--- src/rtl/xy_port_allocator.sv ---
// Output-port allocator for a 5-port XY router: decodes each head flit's route,
// grants free outputs with a per-output round-robin and tracks ownership until packet end.
module xy_port_allocator #(
   parameter logic [7:0] ADDRESS  = 8'h00,
   parameter int         TAM_FLIT = 16
) (
   input  logic                    clock,
   input  logic                    reset,
   input  logic [4:0]              h,
   input  logic [5*TAM_FLIT-1:0]   data_in,
   input  logic [4:0]              sender,
   output logic [4:0]              ack_h,
   output logic [4:0]              free,
   output logic [14:0]             mux_in,
   output logic [14:0]             mux_out
);

   localparam logic [2:0] EAST  = 3'd0;
   localparam logic [2:0] WEST  = 3'd1;
   localparam logic [2:0] NORTH = 3'd2;
   localparam logic [2:0] SOUTH = 3'd3;
   localparam logic [2:0] LOCAL = 3'd4;

   localparam logic [3:0] LX = ADDRESS[7:4];
   localparam logic [3:0] LY = ADDRESS[3:0];

   typedef enum logic [1:0] {
      S_IDLE,
      S_GRANTED,
      S_ACTIVE
   } state_t;

   state_t     state_q   [5];
   state_t     state_d   [5];
   logic [2:0] ptr_q     [5];
   logic [2:0] ptr_d     [5];
   logic [2:0] mux_in_q  [5];
   logic [2:0] mux_in_d  [5];
   logic [2:0] mux_out_q [5];
   logic [2:0] mux_out_d [5];
   logic [4:0] free_q;
   logic [4:0] free_d;
   logic [4:0] ack_q;
   logic [4:0] ack_d;

   logic [2:0] route     [5];
   logic [4:0] req;
   logic [4:0] arb_found;
   logic [2:0] arb_win   [5];

   // Only the low byte of each head flit carries the destination.
   logic unused_flit_bits;
   assign unused_flit_bits = ^data_in;

   genvar gi;

   // Deterministic XY route per input; an input may only request while IDLE.
   for (gi = 0; gi < 5; gi++) begin : g_route
      logic [3:0] tx;
      logic [3:0] ty;
      assign tx = data_in[TAM_FLIT*gi+4 +: 4];
      assign ty = data_in[TAM_FLIT*gi +: 4];
      assign route[gi] = (tx > LX) ? EAST  :
                         (tx < LX) ? WEST  :
                         (ty > LY) ? NORTH :
                         (ty < LY) ? SOUTH : LOCAL;
      assign req[gi] = h[gi] && (state_q[gi] == S_IDLE);
   end

   // Round-robin per output: search starts one past the last winner.
   for (gi = 0; gi < 5; gi++) begin : g_arb
      logic       found;
      logic [2:0] win;
      logic [3:0] idx;
      always_comb begin
         found = 1'b0;
         win   = 3'd0;
         idx   = 4'd0;
         for (int k = 1; k <= 5; k++) begin
            idx = {1'b0, ptr_q[gi]} + 4'(k);
            if (idx >= 4'd5) begin
               idx = idx - 4'd5;
            end
            if (!found && req[idx[2:0]] && (route[idx[2:0]] == 3'(gi))) begin
               found = 1'b1;
               win   = idx[2:0];
            end
         end
         if (!free_q[gi]) begin
            found = 1'b0;
         end
      end
      assign arb_found[gi] = found;
      assign arb_win[gi]   = win;
   end

   always_comb begin
      free_d = free_q;
      ack_d  = '0;
      for (int i = 0; i < 5; i++) begin
         state_d[i]   = state_q[i];
         ptr_d[i]     = ptr_q[i];
         mux_in_d[i]  = mux_in_q[i];
         mux_out_d[i] = mux_out_q[i];
      end

      // Release frees only outputs that are currently allocated, so it never
      // collides with a grant below, which needs the registered free bit set.
      for (int i = 0; i < 5; i++) begin
         case (state_q[i])
            S_GRANTED: begin
               if (sender[i]) begin
                  state_d[i] = S_ACTIVE;
               end
            end
            S_ACTIVE: begin
               if (!sender[i]) begin
                  state_d[i]             = S_IDLE;
                  free_d[mux_out_q[i]]   = 1'b1;
               end
            end
            default: ;
         endcase
      end

      for (int o = 0; o < 5; o++) begin
         if (arb_found[o]) begin
            free_d[o]               = 1'b0;
            ptr_d[o]                = arb_win[o];
            mux_in_d[o]             = arb_win[o];
            mux_out_d[arb_win[o]]   = 3'(o);
            ack_d[arb_win[o]]       = 1'b1;
            state_d[arb_win[o]]     = S_GRANTED;
         end
      end
   end

   always_ff @(posedge clock or negedge reset) begin
      if (!reset) begin
         free_q <= '1;
         ack_q  <= '0;
         for (int i = 0; i < 5; i++) begin
            state_q[i]   <= S_IDLE;
            ptr_q[i]     <= 3'd4;
            mux_in_q[i]  <= 3'd0;
            mux_out_q[i] <= 3'd0;
         end
      end else begin
         free_q <= free_d;
         ack_q  <= ack_d;
         for (int i = 0; i < 5; i++) begin
            state_q[i]   <= state_d[i];
            ptr_q[i]     <= ptr_d[i];
            mux_in_q[i]  <= mux_in_d[i];
            mux_out_q[i] <= mux_out_d[i];
         end
      end
   end

   assign free  = free_q;
   assign ack_h = ack_q;

   for (gi = 0; gi < 5; gi++) begin : g_tables
      assign mux_in[3*gi +: 3]  = mux_in_q[gi];
      assign mux_out[3*gi +: 3] = mux_out_q[gi];
   end

endmodule

--- config.mk ---
export PLATFORM = ihp-sg13g2
export DESIGN_NAME = xy_port_allocator
export DESIGN_NICKNAME = d
export VERILOG_FILES = /design/src/rtl/xy_port_allocator.sv
export SDC_FILE = /design/constraint.sdc
export NUM_CORES = 1
export LEC_CHECK = 0
export BUFFER_PORTS_ARGS = -buffer_cell sg13g2_buf_1
export CORE_MARGIN = 35
export CORE_UTILIZATION = 57
export DETAILED_ROUTE_END_ITERATION = 7
export PLACE_DENSITY = 0.95
export SYNTH_ARGS = -nofsm -noshare
export SYNTH_HDL_FRONTEND = slang
export SYNTH_SLANG_ARGS = --single-unit
--- constraint.sdc ---
create_clock -name clock -period 2.8 [get_ports clock]
set_clock_uncertainty 0.2 [all_clocks]
set_input_delay 0.14 -clock clock [delete_from_list [all_inputs] [get_ports clock]]
set_output_delay 0.14 -clock clock [all_outputs]
set_load 0.05 [all_outputs]
* Word level (Yosys, flattened, before mapping) *
Index checks and enable logic that the tools add are counted.

cells by class
  muxes and demuxes = 300
  equal/unequal tests = 30
  magnitude comparators = 115
  $add $sub $neg = 50
  bitwise gates (word level) = 68
  reductions and logical operators = 95

operator list
  operator                                              count
  2-to-1 mux 3 bit                                      115
  binary-select mux 3 bit (select 3 bit)                25
  < comparator 3 x 4 -> 1 bit (second input constant)   35
  >= comparator 4 bit (second input constant)           30
  NOT 3 -> 4 bit                                        30
  >= comparator 4 x 3 -> 1 bit (second input constant)  25
  OR 5 bit                                              17
  binary-select mux 1 bit (select 3 bit)                25
  2-to-1 mux 15 bit                                     5
  2-to-1 mux 5 bit                                      15
  subtractor 3 bit (second input constant)              25
  2-to-1 mux 1 bit                                      70
  logical AND 1 bit                                     65
  2-to-1 mux 10 bit                                     5
  demux 3 bit (select 3 bit)                            5
  adder 3 x 2 -> 4 bit (second input constant)          10
  adder 3 x 3 -> 4 bit (second input constant)          10
  > comparator 4 x 1 -> 1 bit (second input constant)   10
  bitwise AND 10 bit                                    3
  bitwise AND 5 bit                                     6
  demux 1 bit (select 3 bit)                            10
  demux 2 bit (select 3 bit)                            5
  equality test 3 x 2 -> 1 bit (second input constant)  10
  >= comparator 3 x 1 -> 1 bit (second input constant)  10
  16 further kinds                                      92

word-level totals
  output and inout bits = 40
  word-level logic and storage cells = 680
  flip-flop bits (word level) = 65

* Depth between registers and ports, before layout *
Gate-level depths: netlist of run 1.

  depth in word-level cells = 42
  gate-level depth with buffers = 16

* Least setup slack after synthesis of run 1 *
No wires, ideal clock.

  path kind = input to register
  start point = input data_in[38]
  end point = register mux_out_q, in the netlist mux_out[0]
  stages = 13
  library setup time = 0.119 ns
  arrival = 1.863 ns
  path buffers = 3
  setup slack = 0.618 ns
  cell sequence = or4_1 buf_4 nor4_2 a21oi_1 or4_1 buf_4 mux2_1 a21oi_1 a21o_1 a221oi_1 buf_4 nand3b_1 and4_1

RTL lines
  item                           line  text
  start, declared                10    input logic [5*TAM_FLIT-1:0] data_in,
  end signal, assigned by index  155   mux_out_q[i] <= mux_out_d[i];
  end, declared                  39    logic [2:0] mux_out_q [5];

==> results list, run 1 <==
* Run status: finished clean
- Setup slack of the critical path after layout: 0.1538 ns
- The critical path contains buffers and inverters numbering 0 combined.
- CP top delay family: simple AND/OR/NAND/NOR gates
* Starting density of the core: about three fifths
* Normalized max-slew margin: 81.21%
- The most critical setup path has its startpoint at state_q[3].
* Synth Area per Inst: 12.63 um^2
* Logic depth of the worst setup path including buffers: 10
- Full die area: 39090 um^2
- Static timing analysis puts the maximum clock frequency at 377.9 MHz.
- TritonCTS built the clock tree.
- In the routed design, unresolved DRC markers number 0.
* Count of vias placed by the detailed router: ~6200
- For this run, the number of Yosys warnings is 1.
- Setup slack on the worst reg-to-reg path comes out at about 0.15 ns.
- Slew of the pin with the lowest slew margin: 0.4713 ns
- Across every metal layer, demand over resource in global routing totals 8.632%.
* Clock transition at the registers of the reported paths: 0.05 ns
- Summing the sequential cell areas from Yosys gives 24.77% of the chip area.
* Chip Width: roughly 200 um
- Post-CTS Setup Repair Bufs: 0
- Hold Vio Cnt, Final: 0
- The number of gates resized after CTS was 0.
* Worst hold margin: between 0.03 and 0.04 ns
- The repair_antennas step left the layout with diodes totalling 0.
* Endpoint type of the worst setup path: register
- Worst slack, placed: ~0.18 ns
- After synthesis the cells add up to 9297 um^2.
- The first detailed-routing pass ran for 5 iterations.
* Number of cell instances on the worst register-to-register path: 10
- Dividing the detail-routed wire length by the instance count gives 30.54 um.
- Bufs on Longest Clock Path: 2
- Area used by multi-input combinational logic: 6075 um^2
- Total wire length after detailed routing: 25990 um
- Maximum single-stage delay on the critical path: 0.36 ns
- Post-synthesis sequential element count: 47
* Category of the most critical setup path: reg -> reg
- Arrival time at the worst endpoint: between 2 and 3 ns
- The region available for standard cell placement spans 15870 um^2.
- The cell count after synthesis came out at 736.
* Maximum number of pins on one net before global-route repair: 9
* Cell count after placement: about 840
- Num tapcells: 0
* Storage cell area: around 2300 um^2
- The worst register-to-register path ends at mux_out[0].
- From synthesis to final layout, the design area changed by 7.728%.
- The first routing iteration left 634 violations.
- Half-perimeter wire length of the detailed placement result: 21410 um
- Wire length of the first global-routing pass: roughly 40000 um
* Cell at the root of the clock tree: buf_4
- Number of max-capacitance violations reported: 0
- Leakage component of the power: approximately 400 nW
* Cell variety after synth: 42
- Max-fanout violation count: 0
- VDD sags by at most 0.005241 V.
* Critical Path, Cell by Cell: nor2_1 -> nand3_1 -> mux4_1 -> nor2_1 -> nor3_2 -> and3_1 -> a221oi_1 -> nand3_1 -> or2_2 -> and4_1
- After global routing the overflow that remains totals 0.
* Fin Setup TNS: 0 ns
- At the end of the flow, the number of nets in the layout was 944.
* Number of CTS-inserted buffers: 9
- The top cell types in the final layout, fill and taps aside, are 159 x buf_1, 74 x o21ai_1, 68 x nor2_1, 53 x nand2_1, 47 x dfrbpq_1.
- The path class of the tightest hold or removal check is in -> async.
- Subtracting the final worst setup slack from the clock period gives between 2 and 3 ns.
- For this run, the number of standard cells in the final layout without fillers is 851.
- Worst-skew pair later-pin latency: around 0.24 ns
* Top_reg_cell synth: dfrbpq_1
- After detailed placement, the total cell area comes to 9798 um^2.
- # fillers: 909
- Vias in the first global route: 5969
- The largest individual stage delay along the critical path comes from the cell nand3_1.
- Clock tree synthesis found a total of 47 sinks.
* Share of cells above drive strength 1: 5.640%
- Die Y-Extent: about 200 um
- Initial antenna violation count: 0
- Critical register-to-register path startpoint: state_q[3]
- Via/cell ratio: 7.329
- The H-tree was split into 3 levels.
- Setup violations remaining at the end of the flow were counted as 0.
* Nature of the critical path startpoint: register
- I/O Buffers: 85
- Summing all non-filler instances in the final layout gives an area of 10020 um^2.
* Power per cell area: 326.4 nW/um^2
* Gpl congestion: 0.5613
- The max-slew violation count came to 0.
- After layout, the worst path uses 94.51% of the clock period.
- STA puts the critical path data required time at between 2 and 3 ns.
- During I/O placement, the number of pins put on the boundary was 132.
- The floorplan has 33 rows.
* RSZ-0062 raised after global routing: false
- Top fanout value on the critical path: 6
* Most frequent standard cell in the layout excluding fill and tap cells: buf_1
- Post-DRT Antenna Nets: 0
-- cell usage after synthesis, types with 2 or more instances --
cell,number,share of area [%]
nor4_2,14,3.3
inv_1,30,1.8
buf_1,36,2.8
xnor2_1,6,0.94
and4_1,5,0.78
buf_4,8,1.2
a21oi_1,43,4.2
nand2b_1,17,1.7
dfrbpq_1,47,25
nor2_2,2,0.23
nand4_1,19,2.2
nand3_1,45,4.4
buf_2,16,1.6
and3_1,11,1.5
a21oi_2,3,0.47
nor4_1,24,2.8
a22oi_1,16,1.9
and2_1,22,2.1
nand3b_1,8,1.1
or2_2,2,0.23
nand2_1,53,4.1
nor3_1,41,4.0
inv_2,2,0.16
or3_1,7,0.96
or3_2,2,0.31
mux2_2,2,0.43
nor2_1,68,5.3
or2_1,11,1.1
mux2_1,14,2.7
a21o_1,20,2.7
nor2b_1,13,1.3
nor3_2,4,0.70
buf_8,9,2.3
or4_1,12,1.9
o21ai_1,74,7.2
a221oi_1,24,3.7
-- layer usage --
metal	share of wire, %	vias to the layer above	wire (um)	global-route usage, %
Metal1	-	2936	-	-
Metal2	49	2921	12760	21.96
Metal3	43	367	11180	13.38
Metal4	7.4	13	1929	0.08917
Metal5	0.46	-	119	0
-- power breakdown --
group          total [mW]  internal, mW  switching [mW]
logic                1.78         0.616            1.16
clock network       0.268         0.119           0.149
registers            1.22          1.11           0.111
total                3.27          1.85            1.42
-- worst max-delay path by stage --
stage,to,slack (ns)
floorplan,mux_out[0],0.62
global placement,mux_out[3],0.24
finish,mux_out[0],0.15
detailed placement,mux_out[3],0.18
CTS,mux_out[0],0.23
global route,mux_out[3],0.01
-- registers in the layout (all words and copies together) (netlist names) --
name / cells
ack_h: 5
free: 5
mux_in: 3
mux_out: 15
ptr_q: 9
state_q: 10
-- cell type report --
type / count / share of cell area (%)
multi-input cells: 587 / 60.65
clock buffers: 9 / 1.304
repair buffers: 169 / 12.79
tie cells: 6 / 0.4348
inverters: 32 / 1.775
flip-flops and latches: 47 / 22.99
clock inverters: 1 / 0.05435
-- logic make-up after synthesis --
family | synth area share, %
simple gates | 40.44
compound gates | 20.23
buf+inv | 9.817
flops | 24.77
mux | 3.572
xor+xnor | 1.093
other cells | 0.07807
-- metrics by stage --
step / utilization, % / total power, mW
finish: 63.12 / 3.270
CTS: 63.12 / 3.218
global route: 63.12 / 3.457
global placement: 61.75 / 2.902
floorplan: - / 2.640
detailed placement: 61.75 / 2.945
-- what timing repair did --
item	4_1_cts	5_1_grt
endpoints found under the setup margin	0	0
endpoints found under the hold margin	7	0
hold buffers	5	0
(Power assumes the default switching activity.)
==> inputs of run 2 (changes only) <==
ABC_AREA = 1   (was unset)
CORE_UTILIZATION = 56   (was 57)
CTS_CLUSTER_DIAMETER = 80   (was unset)
PLACE_DENSITY = unset   (was 0.95)
PLACE_DENSITY_LB_ADDON = 0.2   (was unset)
==> run 2 against run 1 <==
Combinational power up 51%. Largest power group unchanged. Highest routed layer unchanged. Sequential power increased by 11%. Register-to-register slack improved by 0.27 ns. Die area shrank 4.5%. Routed wire length shrank 18%. Sequential share of layout area grew 2.0 points. Global-route usage fell by 0.96 points. Synthesized cell count increased by 6.1%.
==> results list, run 2 <==
- Synth top cells by count: 166 x nand2_1, 106 x inv_1, 92 x nor2_1
- Number of max-capacitance violations reported: 0 (unchanged)
* Cell count after placement: 870 (+4.1%)
- The overall die width came to 193.3 um (-2.3%).
- Required @ worst endpoint: 2.72 ns (about the same)
* Count of vias placed by the detailed router: 5331 (-15%)
- Setup slack of the critical path after layout: 0.4245 ns (+0.2707 ns)
- The detailed placement HPWL was 18230 um (-15%).
* Most frequent standard cell in the layout excluding fill and tap cells: nand2_1
- The number of buffers inserted by port buffering was 85 (unchanged).
- Number of core rows: 31 (-6.1%)
- Class of the worst hold path: reg -> reg
* RSZ-0062 raised after global routing: false
- Post-DRT Antenna Nets: 0 (unchanged)
* Cell at the root of the clock tree: buf_4
- Post-cts gate resize count: 0 (unchanged)
- Placeable core region: 14400 um^2 (-9.3%)
- Largest register FFs: 15 (unchanged)
- Final standard cell count with taps included and fillers excluded: 886 (+4.1%)
- The signal on the critical path passes through buf_1 -> nand2_1 -> inv_1 -> a21oi_1 -> nand2b_1 -> nand3_1 -> nand2_1 -> nand2_1 -> nor2_2 -> nand3_1 -> nor2_1 -> nand2_1 -> nand2_1 -> nand3_1 -> nand3_1 -> nor2_2.
* Biggest area consumer among synthesized cells: dfrbpq_1
* Fraction of the cycle the final worst path needs: 84.84% (-9.7 points)
- The fill cell total of the finished layout is 846 (-6.9%).
- Compared with the post-synthesis result, the final layout area differs by 8.403%.
- Max-fanout violation count: 0 (unchanged)
* Cell repeated most along the worst path: nand2_1
* Nature of the critical path startpoint: register
- Num tapcells: 0 (unchanged)
- The clock net sink count was 47 (unchanged).
- Cell with the biggest individual delay on the critical path: dfrbpq_1
* CTS H-tree lvls: 3 (unchanged)
* Post-synth top area share: 27.06% (+2.3 points)
- The headroom to the max-slew limit came to 85.81% (+4.6 points).
- Worst slack, placed: 0.4543 ns (+0.2791 ns)
- Share of cells above drive strength 1: 10.84% (+5.2 points)
- The total global routing overflow is 0 (unchanged).
* Fin Setup TNS: 0 ns (unchanged)
* CTS tree: done
* Total Nets Final: 979 (+3.7%)
- Category of the most critical setup path: reg -> reg
- Grouping stages by cell kind, the critical path spends the most delay in simple AND/OR/NAND/NOR gates.
- The post-CTS clock slew at the launch and capture registers of the worst setup and hold paths came to 0.05 ns (about the same).
- The total wire length is 21340 um (-18%).
- Final Max Slew Viols: 0 (unchanged)
* DRT Pass-1 Iters: 5 (unchanged)
* Post-Syn Instances: 781 (+6.1%)
- Run status: finished clean
- Worst-skew pair later-pin latency: 0.23 ns (about the same)
- Top_reg_cell synth: dfrbpq_1
* Number of CTS-inserted buffers: 9 (unchanged)
- Power per cell area: 467.0 nW/um^2 (+43%)
* Initial antenna violation count: 0 (unchanged)
* Share of the yosys chip area belonging to registers: 27.06% (+2.3 points)
- The combined area of the multi-input logic cells is 5129 um^2 (-16%).
- The total global routing track utilization is 7.675% (-0.96 points).
- The number of I/O pins came to 132 (unchanged).
- Ranked by total cell area, the synthesized netlist is headed by dfrbpq_1 27%, nand2_1 14%, nand3_1 9.0%.
* Vias in the first global route: 5089 (-15%)
- The critical-path maximum fanout came to 8 (+2).
- Yosys instantiated no cell more often than nand2_1.
- The synthesized flop and latch total is 47 (unchanged).
- Slew of the pin with the lowest slew margin: 0.3557 ns (-0.1156 ns)
* WP buf/inv: 2 (+2)
- The number of different library cells in the post-synthesis netlist was 34 (-19%).
* Maximum vdd drop: 0.009646 V (+84%)
* Synth Area per Inst: 10.89 um^2 (-14%)
- Starting density of the core: 59.09% (+0.49 points)
* Maximum number of pins on one net before global-route repair: 9 (unchanged)
- Bufs on Longest Clock Path: 2 (unchanged)
- Remaining DRCs: 0 (unchanged)
- Wire length of the first global-routing pass: 33300 um (-16%)
* Final setup violation count: 0 (unchanged)
* Routed length per placed instance: 24.09 um (-21%)
- Minimum clock period after layout: 2.376 ns (-0.2707 ns)
- Peak Freq: 421.0 MHz (+11%)
- The top cell types in the final layout, fill and taps aside, are 166 x nand2_1, 108 x buf_1, 107 x inv_1, 92 x nor2_1, 84 x nand3_1.
- The endpoint arrival time on the critical path is 2.29 ns (-0.27 ns).
* Leakage component of the power: 352.3 nW (-12%)
- Warnings, synthesis: 1 (unchanged)
- Full die area: 37350 um^2 (-4.5%)
* Endpoint type of the worst setup path: register
- Hold Vio Cnt, Final: 0 (unchanged)
* Die Y-Extent: 193.3 um (-2.3%)
- Maximum single-stage delay on the critical path: 0.26 ns (-0.10 ns)
- Iter 0 DRT Violations: 291 (-54%)
- Area of the mapped netlist: 8508 um^2 (-8.5%)
- The area of all sequential standard cells came to 2302 um^2 (unchanged).
- The final weighted congestion in routability-driven placement came to 0.5140 (-8.4%).
- Antenna diode count: 0 (unchanged)
- The number of vias per cell after detailed routing is 6.017 (-18%).
-- run 2: cell count changes after synthesis, moves of 28 or more --
| cell | delta |
|---|---|
| nand3_1 | +39 |
| nand2_1 | +113 |
| inv_1 | +76 |
| nand2_2 | +28 |
| o21ai_1 | -38 |
-- run 2: area by class of cell --
cell class | count | area share [%]
multi-input combinational | 585 | 55.62
sequential | 47 | 24.97
timing repair buffer | 114 | 9.561
inverter | 124 | 7.909
clock buffer | 9 | 1.416
tie | 6 | 0.4722
clock inverter | 1 | 0.05902
-- run 2: path summary, 6_finish.rpt --
kind                       cells past startpoint         end  slack (ns)  startpoint
max                                           16  mux_out[9]        0.42    ptr_q[1]
min                                            2     free[1]         0.1     free[1]
max reg2reg                                   16  mux_out[9]        0.42    ptr_q[1]
min reg2reg                                    2     free[1]         0.1     free[1]
max in group asynchronous                      5   mux_in[8]        1.37       reset
min in group asynchronous                      2  state_q[1]        0.28       reset
-- run 2: per-stage QoR --
step	util, %	power (mW)	hold slack (ns)	area, um^2
detailed placement	62.42	4.007	0.08018	8989
global route	64.05	4.645	0.1152	9223
floorplan	-	3.479	0.03701	8544
CTS	64.05	4.284	0.09440	9223
global placement	62.42	3.907	0.07723	8989
finish	64.05	4.307	0.09682	9223
-- run 2: kinds of logic (layout without fill, tap and decap cells) --
logic type | count (synthesis) | after routing | share of synthesized area, %
buf+inv | 148 | 248 | 12.56
compound gates | 102 | 102 | 11.66
simple gates | 481 | 481 | 48.28
flops | 47 | 47 | 27.06
other cells | 1 | 6 | 0.08531
xor+xnor | 2 | 2 | 0.3412
-- run 2: repair_timing --
item                                   4_1_cts  5_1_grt
setup buffers                                0        0
hold buffers                                 6        0
endpoints found under the hold margin        8        0
-- run 2: tightest hold or removal path, delay by kind of cell, from the launching register on --
kind / cells / cell delay [ns]
flops: 1 / 0.18
simple gates: 2 / 0.09
-- run 2: power by group --
group          switching (mW)  internal [mW]
registers               0.133           1.22
logic                    1.90          0.790
clock network           0.143          0.119
total                    2.17           2.13
-- run 2: metal layers --
layer	vias up	GRT usage, %	wire [um]
Metal5	-	0	4
Metal4	2	0	979
Metal3	210	11.37	8616
Metal2	2378	20.26	11740
Metal1	2741	-	-
==> inputs of run 3 (changes only) <==
ABC_AREA = 0   (was 1)
CORE_UTILIZATION = 57   (was 56)
clock period = 2.3 ns   (was 2.8 ns; I/O delays follow)
==> run 3 against run 2 <==
The flow now finishes with violations (setup timing). Combinational power grew 1%. Core utilization grew 9.8 points. Count of clock-buffer cells in the layout stayed put. Setup slack worse by 0.47 ns. First-iteration DRC count grew 110%. Worst hold slack worse by 0.014 ns. Cell area rose by 27%. Clock power up 26%. Total power rose by 5.5%. Maximum frequency up 1.2%. Sequential power is 9.6% higher.
==> results list, run 3 (synthesized netlist as in run 1, its figures left out) <==
* Run status: complete, but fails checks
- The final reports fail on setup timing.
* CTS sink cnt: 47 (unchanged)
* Count of vias placed by the detailed router: 6974 (+31%)
* Slew of the pin with the lowest slew margin: 0.3033 ns (-0.05244 ns)
- The cell sitting at the root of the clock tree is a buf_4.
* Half-perimeter wire length of the detailed placement result: 23690 um (+30%)
- Share of cells above drive strength 1: 13.71% (+2.9 points)
* Worst slack, placed: -0.1253 ns (-0.5796 ns)
- Final setup violation count: 8 (+8)
* Fraction of the cycle the final worst path needs: 102.1% (+17 points)
- Power per cell area: 387.7 nW/um^2 (-17%)
- Setup slack of the critical path after layout: -0.04821 ns (-0.4727 ns)
- Routed length per placed instance: 28.46 um (+18%)
* Number of cell instances on the worst register-to-register path: 15 (-1)
- Normalized max-slew margin: 87.91% (+2.1 points)
- All-Layer GR Usage: 9.271% (+1.6 points)
- The worst setup path is of the reg -> reg kind.
- Number of CTS-inserted buffers: 9 (unchanged)
* HP Start: free[3]
* Maximum single-stage delay on the critical path: 0.23 ns (-0.03 ns)
* Maximum vdd drop: 0.01125 V (+17%)
- Total wire length after detailed routing: 29050 um (+36%)
- Gpl congestion: 0.5627 (+9.5%)
* Power consumption: 4.545 mW (+5.5%)
- The required time at the worst-slack endpoint is 2.21 ns (-0.51 ns).
- Post-synthesis to final-layout area growth: 26.11%
- The number of I/O pins is 132 (unchanged).
- The number of buffers on the longest clock path is 2 (unchanged).
- The count of max-cap constraint violations was 0 (unchanged).
- The worst hold path belongs to the class reg -> reg.
- The slowest stage of the critical path belongs to the cell a221oi_1.
- Number of core rows: 33 (+6.5%)
- Endpoint with the worst hold slack: free[3]
- The peak clock frequency supported by timing was 425.9 MHz (+1.2%).
- The number of search-and-repair iterations in the first detailed-routing pass was 4 (-1).
* Hold Vio Cnt, Final: 0 (unchanged)
* Num tapcells: 0 (unchanged)
- Endpoint type of the worst setup path: register
* Remaining DRCs: 0 (unchanged)
- Post-DRT Antenna Nets: 0 (unchanged)
- The total global routing overflow is 0 (unchanged).
* Max-fanout violation count: 0 (unchanged)
- The max-slew violation count is 0 (unchanged).
- Most used cells in the layout excluding fill and tap cells: 285 x buf_1, 74 x o21ai_1, 58 x nor2_1, 50 x nand2_1, 45 x nand3_1
- CTS tree: done
- Clock transition at the registers of the reported paths: 0.05 ns (about the same)
- RSZ-0062 raised after global routing: true
* Most frequent standard cell in the layout excluding fill and tap cells: buf_1
- The fill cell total of the finished layout was 774 (-8.5%).
* Switching power summed over all nets: 1.944 mW (-11%)
- Fraction of power consumed by the clock network: 7.2% (+1.1 points)
- The latest clock arrival within the worst-skew pair is 0.22 ns (about the same).
* Leakage component of the power: 321.5 nW (-8.7%)
- The flip-flop count of the largest register after layout came to 15 (unchanged).
- The number of cells on the worst hold path is 2 (unchanged).
* Chip Width: 197.7 um (+2.3%)
- The first-pass GRT wire length came to 42760 um (+28%).
- The endpoint arrival time on the critical path came to 2.26 ns (-0.03 ns).
- R2r setup slk: -0.05 ns (-0.47 ns)
- The area of the die was 39090 um^2 (+4.7%).
- Critical register-to-register path startpoint: state_q[4]
- Starting density of the core: 58.59% (-0.49 points)
* Sequential fraction of design power: 32.7% (+1.2 points)
- Combinational cell fraction of total power: 60.0% (-2.4 points)
* Minimum clock period after layout: 2.348 ns (-0.02730 ns)
- Placeable core region: 15870 um^2 (+10%)
* Endpoint of the worst-slack reg-to-reg timing path: mux_out[0]
- Nature of the critical path startpoint: register
- Top fanout value on the critical path: 8 (unchanged)
* CTS H-tree lvls: 3 (unchanged)
- Traced cell by cell, the critical path runs through nand2b_2 -> nor4_2 -> buf_2 -> mux2_2 -> a221oi_1 -> buf_1 -> nand3_1 -> buf_1 -> nand2_1 -> nand4_1 -> nand4_1 -> buf_8 -> nand3b_1 -> buf_4 -> and4_1.
- The net count reported at finish came to 1114 (+14%).
- The number of buffers inserted by port buffering was 85 (unchanged).
- Net Sw Frac: 42.76% (-7.7 points)
- Initial antenna violation count: 0 (unchanged)
- The number of vias per cell after detailed routing is 6.831 (+14%).
- Vias in the first global route: 6219 (+22%)
- Maximum number of pins on one net before global-route repair: 9 (unchanged)
* Die Y-Extent: 197.7 um (+2.3%)
* Iter 0 DRT Violations: 605 (+110%)
- Antenna diode count: 0 (unchanged)
- The internal power component came to 2.601 mW (+22%).
-- run 3: changes by cell type in the layout (fill, tap and decap cells not counted), sizes merged, moves of 21 or more --
cell	change
inv	-92
nand2	-141
nor4	+34
buf	+225
nor2	-48
a221oi	+23
nand3	-39
and2	+21
o21ai	+38
-- run 3: worst max-delay path, delay by kind of cell, from the launching register on --
kind                   cells  cell delay [ns]
buffers and inverters      5             0.56
flip-flops                 1             0.19
multiplexers               1             0.14
AND/OR/NAND/NOR            8             0.90
AO/OA/AOI/OAI              1             0.23
-- run 3: timing repair --
item / in CTS / in global routing
resized for setup: 4 / 69
hold endpoints to repair: 9 / 0
pin swaps: 9 / 61
hold buffers: 6 / 0
endpoints found under the setup margin: 20 / 29
setup buffers: 5 / 47
-- run 3: per-layer routing --
| layer | part of all wire [%] | up-vias | wire length [um] | global-route usage (%) |
|---|---|---|---|---|
| Metal5 | 0.13 | - | 37 | 0 |
| Metal3 | 40 | 518 | 11740 | 13.46 |
| Metal4 | 11 | 8 | 3216 | 0.6910 |
| Metal2 | 48 | 3170 | 14060 | 24.14 |
| Metal1 | - | 3278 | - | - |
-- run 3: worst max-delay path by stage --
stage / from / end / slack (ns) / cells after the start
global placement: data_in[37] / ack_h[2] / -0.06 / 15
CTS: state_q[4] / ack_h[2] / 0.0007 / 13
global route: ptr_q[8] / mux_out[0] / -0.15 / 14
finish: state_q[4] / mux_out[0] / -0.05 / 15
floorplan: ptr_q[8] / mux_out[0] / 0.13 / 12
detailed placement: data_in[50] / mux_out[0] / -0.13 / 13
-- run 3: per-stage QoR --
step | setup TNS, ns | hold slack [ns] | instances | util, % | cell area [um^2]
final | -0.1876 | 0.08252 | 1021 | 73.89 | 11720
after global routing | -2.228 | 0.1035 | 1021 | 73.89 | 11720
after CTS | 0 | 0.08921 | 976 | 69.69 | 11060
after detailed placement | -1.794 | 0.07525 | 955 | 67.82 | 10760
after global placement | -0.4699 | 0.07090 | 955 | 67.82 | 10760
after floorplan | 0 | 0.009536 | 741 | - | 9333
-- run 3: power groups by stage --
stage / clock network, mW / logic, mW / registers (mW)
floorplan: 0 / 1.68 / 1.54
global placement: 0 / 2.35 / 1.49
detailed placement: 0 / 2.42 / 1.49
CTS: 0.329 / 2.47 / 1.47
global route: 0.354 / 2.94 / 1.50
finish: 0.329 / 2.73 / 1.49
-- run 3: cell type report --
cell class	count	area (um^2)	share of cell area (%)
inverter	32	177.8	1.517
clock inverter	1	5.443	0.04643
timing repair buffer	339	2760	23.54
sequential	47	2317	19.76
multi-input combinational	587	6291	53.65
tie	6	43.55	0.3714
clock buffer	9	130.6	1.114
